$ cat src/rtl/id_ex_stage.sv
// ID/EX pipeline register with load-use hazard detection for the 5-stage MIPS datapath.
// Captures the decoder control word, operand data and register fields every cycle. A bubble
// is inserted on a load-use hazard (stall_o) or a downstream flush (flush_i).
// Optional feature: define ID_EX_PERF_EN to build a saturating 16-bit bubble counter on
// bubble_cnt_o. When it is not defined, bubble_cnt_o is tied to zero and no counter flops exist.
module id_ex_stage #(
    parameter int unsigned DATA_W      = 32,
    parameter logic [14:0] BUBBLE_CTRL = 15'h0040
) (
    input  logic              clk_i,
    input  logic              rst_i,
    input  logic [14:0]       ctrl_i,
    input  logic [31:0]       instr_i,
    input  logic              id_valid_i,
    input  logic [DATA_W-1:0] pc_plus4_i,
    input  logic [DATA_W-1:0] rs_data_i,
    input  logic [DATA_W-1:0] rt_data_i,
    input  logic [DATA_W-1:0] imm_i,
    input  logic              flush_i,
    output logic [14:0]       ctrl_o,
    output logic              valid_o,
    output logic [DATA_W-1:0] pc_plus4_o,
    output logic [DATA_W-1:0] rs_data_o,
    output logic [DATA_W-1:0] rt_data_o,
    output logic [DATA_W-1:0] imm_o,
    output logic [4:0]        rs_o,
    output logic [4:0]        rt_o,
    output logic [4:0]        rd_o,
    output logic [4:0]        shamt_o,
    output logic [5:0]        funct_o,
    output logic              stall_o,
    output logic [15:0]       bubble_cnt_o
);

    // Pipeline register state
    logic [14:0]       ctrl_q,  ctrl_d;
    logic              valid_q, valid_d;
    logic [DATA_W-1:0] pc_q,    pc_d;
    logic [DATA_W-1:0] rsd_q,   rsd_d;
    logic [DATA_W-1:0] rtd_q,   rtd_d;
    logic [DATA_W-1:0] imm_q,   imm_d;
    logic [4:0]        rs_q,    rs_d;
    logic [4:0]        rt_q,    rt_d;
    logic [4:0]        rd_q,    rd_d;
    logic [4:0]        shamt_q, shamt_d;
    logic [5:0]        funct_q, funct_d;

    logic uses_rt;
    logic hz;
    logic stall;
    logic bubble;

    // Opcode bits are decoded upstream; they are not needed here.
    logic unused_opcode;
    assign unused_opcode = ^instr_i[31:26];

    // Load-use hazard: a load in ID/EX whose destination (rt) is read by the ID instruction
    always_comb begin
        uses_rt = !(ctrl_i[10] && !ctrl_i[4]);
        hz      = valid_q && ctrl_q[5] && id_valid_i && (rt_q != 5'd0) &&
                  ((rt_q == instr_i[25:21]) || ((rt_q == instr_i[20:16]) && uses_rt));
        stall   = hz && !flush_i;
        bubble  = flush_i || stall;
    end

    // Next-state: data always loads; control/valid become a bubble on flush or stall
    always_comb begin
        ctrl_d  = BUBBLE_CTRL;
        valid_d = 1'b0;
        pc_d    = pc_plus4_i;
        rsd_d   = rs_data_i;
        rtd_d   = rt_data_i;
        imm_d   = imm_i;
        rs_d    = instr_i[25:21];
        rt_d    = instr_i[20:16];
        rd_d    = instr_i[15:11];
        shamt_d = instr_i[10:6];
        funct_d = instr_i[5:0];
        if (!bubble) begin
            valid_d = id_valid_i;
            if (id_valid_i) begin
                ctrl_d = ctrl_i;
            end
        end
    end

    // Pipeline register with synchronous reset
    always_ff @(posedge clk_i) begin
        if (rst_i) begin
            ctrl_q  <= BUBBLE_CTRL;
            valid_q <= 1'b0;
            pc_q    <= '0;
            rsd_q   <= '0;
            rtd_q   <= '0;
            imm_q   <= '0;
            rs_q    <= '0;
            rt_q    <= '0;
            rd_q    <= '0;
            shamt_q <= '0;
            funct_q <= '0;
        end else begin
            ctrl_q  <= ctrl_d;
            valid_q <= valid_d;
            pc_q    <= pc_d;
            rsd_q   <= rsd_d;
            rtd_q   <= rtd_d;
            imm_q   <= imm_d;
            rs_q    <= rs_d;
            rt_q    <= rt_d;
            rd_q    <= rd_d;
            shamt_q <= shamt_d;
            funct_q <= funct_d;
        end
    end

`ifdef ID_EX_PERF_EN
    logic [15:0] cnt_q, cnt_d;

    // Saturating count of edges that load a bubble
    always_comb begin
        cnt_d = cnt_q;
        if (bubble && (cnt_q != '1)) begin
            cnt_d = cnt_q + 16'd1;
        end
    end

    // Bubble counter register
    always_ff @(posedge clk_i) begin
        if (rst_i) begin
            cnt_q <= '0;
        end else begin
            cnt_q <= cnt_d;
        end
    end

    assign bubble_cnt_o = cnt_q;
`else
    assign bubble_cnt_o = '0;
`endif

    assign ctrl_o     = ctrl_q;
    assign valid_o    = valid_q;
    assign pc_plus4_o = pc_q;
    assign rs_data_o  = rsd_q;
    assign rt_data_o  = rtd_q;
    assign imm_o      = imm_q;
    assign rs_o       = rs_q;
    assign rt_o       = rt_q;
    assign rd_o       = rd_q;
    assign shamt_o    = shamt_q;
    assign funct_o    = funct_q;
    assign stall_o    = stall;

endmodule
$ cat config.mk
export PLATFORM = ihp-sg13g2
export DESIGN_NAME = id_ex_stage
export DESIGN_NICKNAME = d
export VERILOG_FILES = /design/src/rtl/id_ex_stage.sv
export SDC_FILE = /design/constraint.sdc
export NUM_CORES = 1
export LEC_CHECK = 0
export ABC_CLOCK_PERIOD_IN_PS = 1100
export BUFFER_PORTS_ARGS = -buffer_cell sg13g2_buf_4
export CORE_UTILIZATION = 40
export DETAILED_ROUTE_END_ITERATION = 8
export PLACE_DENSITY_LB_ADDON = 0.3
export SYNTH_ARGS = -nofsm -noshare
export SYNTH_HDL_FRONTEND = slang
export SYNTH_SLANG_ARGS = --single-unit
$ cat constraint.sdc
create_clock -name clk_i -period 1.1 [get_ports clk_i]
set_clock_uncertainty 0.1 [all_clocks]
set_input_delay 0.11 -clock clk_i [delete_from_list [all_inputs] [get_ports clk_i]]
set_output_delay 0.11 -clock clk_i [all_outputs]
set_load 0.01 [all_outputs]
==> reports/summary.txt, run 1 <==
status = finished, violations left
failing checks = max-fanout violations, negative setup slack
Core Area = 25600 µm²
Clock Sinks = 170
synthesized instance count = 413
worst setup margin = -0.315 ns
global-route wire length before repair = 53600 µm
CTS H-tree depth = 5
Final Instance Count excl. Fillers = 1204
CTS Buffer Depth = 3
Flop pwr share = 51.7%
post-synth top area cell = dfrbpq_1
Die Outline Area = 38800 µm²
initial antenna violation count = 0
P_leak = 544 nW
CP max-delay cell = dfrbpq_2
vias in the first global route = 6039
max-cap violations = 0
Mapped Area = 10500 µm²
Worst Path Max Fanout = 2
Tot GR Track Use = 12.8%
Comb power frac = 10.0%
FF+latch count, synth = 170
fin nets = 1375
crit share post-route = 129%
Die H = 197 µm
Buffers & Inverters on Critical Path = 2
post-synth top area share = 79.5%
CP Launch Type = flip-flop
WP data required = 0.89 ns
Top delay family on crit path = simple AND/OR/NAND/NOR gates
GPL Wtd Cong = 0.593
Hold Fails Final Rpt = 0
register area share after synthesis = 79.5%
Post-Place Cells = 952
mean post-synth cell area = 25.4 µm²
HPWL Detailed = 22400 µm
ant diodes = 0
PortBufs = 343
Num CTS Buffers = 49
routed vias = 5470
Routed Metal4 length = 765 µm
wire per inst = 31.0 µm
Metal2 Wirelength = 22300 µm
Tap Count = 0
root buf cell = buf_8
Metal3 wire len = 14200 µm
Worst EP arrival = 1.20 ns
latest clock arrival within the worst-skew pair = 0.36 ns
Setup TNS = -2.87 ns
max-fanout violation count = 1
peak supply drop = 26100 µV
final-report setup violation count = 17
fraction of layout cells with a size suffix above 1 = 34.4%
largest net degree at the start of global routing = 17
DRC Markers = 0
IO Pins = 366
crit path time final = 1.41 ns
Highest Clock Rate = 0.707 GHz
filler cell count = 672
clock power share = 38.3%
max layer used = Metal4
Die X-Extent = 197 µm
Yosys cell types = 19
NetSw = 2.79 mW
Avg Vias per Cell = 4.54
Worst Max-Slew Pin Slew = 0.184 ns
cell chain of the critical path = xor2_1, nor4_2, a22oi_1, buf_1, nor2_2, buf_8
Syn. warnings = 1
Int Power = 14.1 mW
Max transition margin = 92.7%
antenna-violating nets left = 0
power per cell area = 779 nW/µm²
starting density of the core = 40.9%
Synth-to-Final Area Change = 107%
clock-pin slew on the worst setup and hold paths = 0.03 ns
main flop type after synthesis = dfrbpq_1
Sw Share = 16.5%
FP Rows = 42
Worst path max stage delay = 0.19 ns
max-slew violations = 0
Synth area leaders = dfrbpq_1 (79%), nor2b_1 (14%), buf_1 (2.3%)
CTS tree = done
RSZ-0062 raised after global routing = yes
Worst Setup Path Type = reg2out
worst hold path class = in2reg
CP endpoint kind = output pin
DRT iter0 DRCs = 214
Pre-antenna DRT Iters = 4
detailed-route wire length = 37300 µm
gr ovfl total = 0
==> flip-flops by register name, summed over array words and instances (netlist names) <==
| register | cells |
|---|---|
| rd_o | 5 |
| valid_o | 1 |
| imm_o | 32 |
| funct_o | 6 |
| rs_o | 5 |
| ctrl_o | 15 |
| pc_plus4_o | 32 |
| rs_data_o | 32 |
| rt_data_o | 32 |
| rt_o | 5 |
| shamt_o | 5 |
==> cell families (layout without fill, tap and decap cells) <==
kind of cell	after synthesis	count (layout)	synth area share [%]
AOI/OAI and AO/OA	3	3	0.277
xor gates and xnor gates	10	10	1.39
buffers and inverters	50	657	3.43
DFF	170	170	79.5
other	2	186	0.139
and+or+nand+nor	178	178	15.3
==> worst paths after layout <==
check,from,endpoint,slack [ns],cells past startpoint
worst max-delay path,rt_o[3],stall_o,-0.31,6
worst min register to register,ctrl_o[5],ctrl_o[10],0.48,4
worst max register to register,rt_o[3],ctrl_o[6],-0.21,8
worst min-delay path,rst_i,rs_o[1],0.004,4
==> final cells by class <==
type	count	area, µm²	area share (%)
flip-flops and latches	170	8330	38.5
tie cells	186	1350	6.23
inverters	15	81.6	0.377
clock buffers	49	1500	6.95
repair buffers	583	8520	39.4
clock inverters	10	54.4	0.251
multi-input cells	191	1810	8.35
==> layout by cell type, fill, tap and decap left out <==
cell / netlist / routed
o21ai_1: 1 / 1
nor2_1: 16 / 12
a21oi_2: 0 / 1
buf_1: 33 / 42
a22oi_1: 1 / 1
dlygate4sd3_1: 0 / 187
tiehi: 1 / 170
nor4_2: 1 / 2
dfrbpq_1: 170 / 167
buf_8: 1 / 39
xor2_1: 10 / 10
dfrbpq_2: 0 / 3
tielo: 1 / 16
buf_16: 0 / 16
nor3_1: 1 / 1
buf_2: 0 / 5
nand2b_1: 1 / 1
inv_1: 15 / 25
nand4_1: 1 / 1
buf_4: 1 / 343
or2_2: 1 / 1
nor2b_1: 156 / 156
nor2_2: 0 / 4
==> per-layer routing <==
| metal | vias to the layer above | GRT usage [%] |
|---|---|---|
| Metal1 | 2776 | - |
| Metal3 | 80 | 17.1 |
| Metal5 | - | 0 |
| Metal4 | 0 | 0.653 |
| Metal2 | 2614 | 35.8 |
==> cell usage after synthesis (10+ instances only) <==
master / instances
buf_1: 33
dfrbpq_1: 170
inv_1: 15
nor2_1: 16
nor2b_1: 156
xor2_1: 10
==> timing repair <==
item,in CTS,in global routing
endpoints found under the setup margin,17,17
pin swaps,8,5
setup buffers,11,3
hold buffers,187,0
hold endpoints to repair,169,0
resized for setup,9,5
==> worst min-delay path, delay by kind of cell <==
kind | cells | cell delay (ns)
AND/OR/NAND/NOR | 1 | 0.03
buffers and inverters | 3 | 0.29
==> per-stage QoR <==
step / setup WS [ns] / hold slack [ns] / instance area [µm²] / total power, mW / utilization [%]
floorplan: 0.000620 / 0.0936 / 11800 / 9.13 / -
global route: -0.365 / 0.0137 / 21700 / 17.3 / 84.6
detailed placement: -0.150 / 0.158 / 16900 / 9.92 / 66.1
global placement: -0.102 / 0.157 / 16900 / 9.90 / 66.1
CTS: -0.318 / 0.000243 / 21600 / 16.7 / 84.5
finish: -0.315 / 0.00425 / 21700 / 16.9 / 84.6
==> power groups by stage <==
stage	Clock [mW]	Sequential (mW)	Combinational (mW)
floorplan	0	8.83	0.295
global placement	0	8.77	1.13
detailed placement	0	8.78	1.14
CTS	6.41	8.72	1.59
global route	6.79	8.74	1.77
finish	6.46	8.73	1.68
Power figures use the tool's default switching activity.
==> run 2, diff against run 1 <==
--- a/config.mk
+++ b/config.mk
@@ -5,6 +5,7 @@
 export SDC_FILE = /design/constraint.sdc
 export NUM_CORES = 1
 export LEC_CHECK = 0
+export ABC_AREA = 1
 export ABC_CLOCK_PERIOD_IN_PS = 1100
 export BUFFER_PORTS_ARGS = -buffer_cell sg13g2_buf_4
 export CORE_UTILIZATION = 40
==> reports/summary.txt, run 2 <==
Num CTS Buffers = 49 (unchanged)
initial antenna violation count = 0 (unchanged)
Commonest cells post-synth = dfrbpq_1 (170), nor2b_1 (166), buf_1 (31), nor2_1 (9), nand2_1 (8)
ant diodes = 0 (unchanged)
post-synth top area share = 79.4% (about the same)
final core utilization = 84.9% (+0.30 points)
main flop type after synthesis = dfrbpq_1
mean post-synth cell area = 25.3 µm² (-0.16%)
FF+latch count, synth = 170 (unchanged)
CTS H-tree depth = 5 (unchanged)
max-cap violations = 0 (unchanged)
GPL Wtd Cong = 0.636 (+7.2%)
detailed-route wire length = 37300 µm (about the same)
Worst Path Max Fanout = 4 (+2)
Core Area = 25600 µm² (unchanged)
CP endpoint kind = output pin
Hold Fails Final Rpt = 0 (unchanged)
HPWL Detailed = 22500 µm (+0.33%)
starting density of the core = 41.0% (about the same)
largest net degree at the start of global routing = 17 (unchanged)
fraction of layout cells with a size suffix above 1 = 34.9% (+0.52 points)
gr ovfl total = 0 (unchanged)
worst hold path class = in2reg
Final Instance Count excl. Fillers = 1209 (+0.42%)
status = finished, violations left
routed vias = 5426 (-0.80%)
WP data required = 0.89 ns (about the same)
worst hold slack = 0.166 ns (+0.162 ns)
Tot GR Track Use = 12.7% (-0.098 points)
Top delay family on crit path = simple AND/OR/NAND/NOR gates
Syn. warnings = 1 (unchanged)
crit share post-route = 123% (-5.3 points)
DRC Markers = 0 (unchanged)
pre-CTS setup slack = 0.0112 ns (+0.161 ns)
r2r setup slk = -0.22 ns (about the same)
cell with the most instances on the worst path = nand2_2
most instantiated library cell after synthesis = dfrbpq_1
CTS Buffer Depth = 3 (unchanged)
FP Rows = 42 (unchanged)
Synth-to-Final Area Change = 107%
Buffers & Inverters on Critical Path = 3 (+1)
IO Pins = 366 (unchanged)
Post-Place Cells = 939 (-1.4%)
CP max-delay cell = dfrbpq_2
power per cell area = 777 nW/µm² (-0.25%)
Die H = 197 µm (about the same)
Hold Path Stages = 3 (-1)
synthesized instance count = 414 (+0.24%)
Worst Setup Path Type = reg2out
commonest cells after routing, fill and taps aside = buf_4 (342), dlygate4sd3_1 (196), tiehi (170)
global-route wire length before repair = 52900 µm (-1.3%)
failing checks = max-fanout violations, negative setup slack
max-slew violations = 0 (unchanged)
Worst EP arrival = 1.15 ns (-0.05 ns)
root buf cell = buf_8
final-report setup violation count = 17 (unchanged)
DRT iter0 DRCs = 276 (+29%)
vias in the first global route = 5958 (-1.3%)
CP Launch Type = flip-flop
Worst Max-Slew Pin Slew = 0.203 ns (+0.0196 ns)
end of the worst register-to-register path = ctrl_o[6]
max-fanout violation count = 1 (unchanged)
Worst R2R Path Depth = 14 (+6)
Synth area leaders = dfrbpq_1 (79%), nor2b_1 (14%), buf_1 (2.1%)
Tap Count = 0 (unchanged)
crit path time final = 1.36 ns (-0.0587 ns)
worst setup margin = -0.256 ns (+0.0587 ns)
CTS tree = done
PortBufs = 343 (unchanged)
Max transition margin = 91.9% (-0.78 points)
Die X-Extent = 197 µm (about the same)
register area share after synthesis = 79.4% (about the same)
latest clock arrival within the worst-skew pair = 0.37 ns (about the same)
WHS Endpoint = pc_plus4_o[8]
Die Outline Area = 38800 µm² (about the same)
filler cell count = 713 (+6.1%)
RSZ-0062 raised after global routing = yes
post-synth top area cell = dfrbpq_1
worst r2r src = rt_o[4]
clock-pin slew on the worst setup and hold paths = 0.03 ns (about the same)
Worst path max stage delay = 0.21 ns (+0.02 ns)
Pre-antenna DRT Iters = 4 (unchanged)
Yosys cell types = 19 (unchanged)
peak supply drop = 9490 µV (-64%)
wire per inst = 30.9 µm (-0.48%)
Avg Vias per Cell = 4.49 (-1.2%)
P_leak = 529 nW (-2.7%)
hold path startpoint = pc_plus4_i[8]
antenna-violating nets left = 0 (unchanged)
Clock Sinks = 170 (unchanged)
Highest Clock Rate = 0.737 GHz (+4.3%)
Mapped Area = 10500 µm² (about the same)
cell chain of the critical path = xnor2_1, nand2_1, nor2_2, nand2_2, nand2_2, nand2_2, buf_2, inv_2, buf_8
commonest non-fill, non-tap cell in the layout = buf_4
fin nets = 1380 (+0.36%)
run 2: changes by cell type after synthesis, sizes merged, moves of 2 or more:
cell and change:
inv -8, nand2 +10, nand3 +2, nor2 -7, nor2b +11, nor3 +2
nor4 -2, xnor2 +5, xor2 -8
run 2: cells by family (layout without fill, tap and decap cells):
kind of cell    after synthesis  in the layout  share of synthesized area, %
flops                       170            170                          79.4
simple gates                192            192                          16.4
xor+xnor                      7              7                         0.969
compound gates                2              2                         0.173
other cells                   2            186                         0.138
buf+inv                      41            652                          2.91
run 2: power breakdown:
group,internal (mW),switching [mW]
combinational,1.10,0.577
clock,4.34,2.14
sequential,8.65,0.0788
total,14.1,2.80
run 2: area by class of cell:
type / count / area (µm²) / share of cell area (%)
tie: 186 / 1350 / 6.21
multi-input combinational: 201 / 1890 / 8.69
inverter: 7 / 41.7 / 0.192
sequential: 170 / 8340 / 38.4
timing repair buffer: 586 / 8560 / 39.4
clock inverter: 10 / 54.4 / 0.250
clock buffer: 49 / 1500 / 6.92
run 2: worst max-delay path by stage:
stage	endpoint	slack (ns)	startpoint	cells past startpoint
3_5_place_dp	ctrl_o[10]	0.01	rt_o[4]	8
2_1_floorplan	ctrl_o[10]	0.10	rt_o[0]	9
3_3_place_gp	ctrl_o[8]	0.03	rt_o[0]	9
5_1_grt	stall_o	-0.36	rt_o[4]	9
4_1_cts	stall_o	-0.26	rt_o[3]	9
6_report	stall_o	-0.26	rt_o[4]	9
run 2: timing repair:
item	4_1_cts	5_1_grt
pin swaps	12	7
hold buffers	195	2
endpoints found under the setup margin	7	17
setup buffers	16	3
resized for setup	14	10
hold endpoints to repair	170	1
run 2: per-layer routing:
layer | track usage [%] | wire, µm | part of all wire [%]
Metal2 | 33.6 | 20700 | 56
Metal3 | 18.7 | 15700 | 42
Metal4 | 0.400 | 856 | 2.3
Metal5 | 0 | 0 | 0
run 2: metrics by stage:
| step | TNS [ns] | power (mW) | cell area (µm²) |
|---|---|---|---|
| final | -1.08 | 16.9 | 21700 |
| after global routing | -3.00 | 17.3 | 21700 |
| after CTS | -2.38 | 16.7 | 21700 |
| after detailed placement | 0 | 9.90 | 16800 |
| after global placement | 0 | 9.88 | 16800 |
| after floorplan | 0 | 9.13 | 11800 |
run 2: worst min-delay path: stages:
cell and delay (ns):
dlygate4sd3_1 0.36, buf_4 0.07, nor2b_1 0.06
==> run 3, diff against run 2 <==
--- a/config.mk
+++ b/config.mk
@@ -10,7 +10,7 @@
 export BUFFER_PORTS_ARGS = -buffer_cell sg13g2_buf_4
 export CORE_UTILIZATION = 40
 export DETAILED_ROUTE_END_ITERATION = 8
-export PLACE_DENSITY_LB_ADDON = 0.3
+export PLACE_DENSITY = 0.77
 export SYNTH_ARGS = -nofsm -noshare
 export SYNTH_HDL_FRONTEND = slang
 export SYNTH_SLANG_ARGS = --single-unit
==> reports/summary.txt, run 3 (synthesized netlist as in run 2, its figures left out) <==
Highest Clock Rate = 0.773 GHz (+4.8%)
worst setup margin = -0.194 ns (+0.0620 ns)
commonest non-fill, non-tap cell in the layout = buf_4
Hold Fails Final Rpt = 0 (unchanged)
Worst Setup Path Type = reg2out
final core utilization = 83.2% (-1.6 points)
multi-input logic area = 1870 µm² (-1.2%)
Synth-to-Final Area Change = 103%
routed vias = 5363 (-1.2%)
detailed-route wire length = 36500 µm (-2.2%)
status = finished, violations left
CP endpoint kind = output pin
Metal2 Wirelength = 20400 µm (-1.4%)
Tot GR Track Use = 12.5% (-0.23 points)
Reg area = 8340 µm² (unchanged)
Final Cell Area = 21300 µm² (-1.9%)
vias in the first global route = 5963 (+0.084%)
Setup TNS = -1.37 ns (-0.288 ns)
power per cell area = 787 nW/µm² (+1.3%)
Post-Place Cells = 942 (+0.32%)
Die H = 197 µm (unchanged)
WP data required = 0.89 ns (about the same)
max-slew violations = 0 (unchanged)
Die X-Extent = 197 µm (unchanged)
Tap Count = 0 (unchanged)
filler cell count = 751 (+5.3%)
peak supply drop = 12500 µV (+31%)
CP Launch Type = flip-flop
Max transition margin = 90.8% (-1.1 points)
max-cap violations = 0 (unchanged)
Avg Vias per Cell = 4.54 (+1.2%)
CTS Buffer Depth = 3 (unchanged)
Num CTS Buffers = 49 (unchanged)
ant diodes = 0 (unchanged)
starting density of the core = 41.0% (unchanged)
DRC Markers = 0 (unchanged)
largest net degree at the start of global routing = 17 (unchanged)
IO Pins = 366 (unchanged)
Worst Path Max Fanout = 4 (unchanged)
global-route wire length before repair = 52200 µm (-1.4%)
Final Instance Count excl. Fillers = 1181 (-2.3%)
latest clock arrival within the worst-skew pair = 0.37 ns (about the same)
antenna-violating nets left = 0 (unchanged)
commonest cells after routing, fill and taps aside = buf_4 (343), dlygate4sd3_1 (172), tiehi (170)
gr ovfl total = 0 (unchanged)
Die Outline Area = 38800 µm² (unchanged)
max-fanout violation count = 1 (unchanged)
fin nets = 1352 (-2.0%)
pre-CTS setup slack = -0.0714 ns (-0.0825 ns)
CTS H-tree depth = 5 (unchanged)
fraction of layout cells with a size suffix above 1 = 35.2% (+0.32 points)
HPWL Detailed = 22400 µm (-0.26%)
DRT iter0 DRCs = 240 (-13%)
P_leak = 546 nW (+3.2%)
clock-pin slew on the worst setup and hold paths = 0.03 ns (about the same)
RSZ-0062 raised after global routing = yes
Cell Area, Placed = 16800 µm² (+0.24%)
crit path time final = 1.29 ns (-0.0620 ns)
Core Area = 25600 µm² (unchanged)
root buf cell = buf_8
FP Rows = 42 (unchanged)
wire per inst = 30.9 µm (+0.16%)
Clock Sinks = 170 (unchanged)
final-report setup violation count = 16 (-1)
initial antenna violation count = 0 (unchanged)
failing checks = max-fanout violations, negative setup slack
Metal3 wire len = 15100 µm (-4.0%)
CTS tree = done
Worst EP arrival = 1.08 ns (-0.07 ns)
worst hold path class = in2reg
crit share post-route = 118% (-5.6 points)
Pre-antenna DRT Iters = 4 (unchanged)
Worst Max-Slew Pin Slew = 0.231 ns (+0.0276 ns)
GPL Wtd Cong = 0.604 (-5.0%)
Routed Metal4 length = 943 µm (+10%)
PortBufs = 343 (unchanged)
-- run 3: changes by cell type in the layout (fill, tap and decap cells not counted), sizes merged --
cell	delta
buf	-4
dlygate4sd3	-24
-- run 3: area by class of cell --
type,instances,area share [%]
Clock buffer,49,7.06
Timing Repair Buffer,558,38.3
Clock inverter,10,0.255
Sequential cell,170,39.1
Tie cell,186,6.33
Multi-Input combinational cell,201,8.76
Inverter,7,0.196
-- run 3: repair_timing --
item	in CTS	in global routing
cloned	0	0
setup buffers	8	1
setup endpoints to repair	9	16
gates resized for setup	13	1
hold buffers	171	2
hold endpoints to repair	170	1
pin swaps	12	1
-- run 3: final timing paths --
check,startpoint,end,slack [ns],cells after the start
min reg2reg,ctrl_o[5],ctrl_o[6],0.45,5
max reg2reg,rt_o[0],ctrl_o[14],-0.11,8
max,rt_o[3],stall_o,-0.19,8
min,rst_i,rt_o[1],0.10,4
-- run 3: per-layer routing --
layer	part of all wire, %	global-route usage [%]	vias to the layer above
Metal3	41	18.1	94
Metal4	2.6	0.411	4
Metal1	-	-	2737
Metal5	0.085	0	-
Metal2	56	33.2	2528
-- run 3: critical path, stage by stage (launching register included) --
cell and delay (ns):
dfrbpq_2 0.20, xnor2_1 0.09, nand2_1 0.08, nor2_2 0.06, nand2_1 0.05, nand2_1 0.04
nand2_2 0.07, inv_2 0.05, buf_8 0.07
-- run 3: metrics by stage --
stage               hold WS [ns]  power [mW]
global route               0.124        17.2
global placement           0.163        9.88
floorplan                 0.0990        9.13
CTS                       0.0556        16.7
detailed placement         0.164        9.90
finish                     0.105        16.8
-- run 3: power breakdown --
group / internal, mW / total [mW] / switching [mW]
logic: 1.06 / 1.63 / 0.570
registers: 8.66 / 8.73 / 0.0756
clock network: 4.34 / 6.43 / 2.08
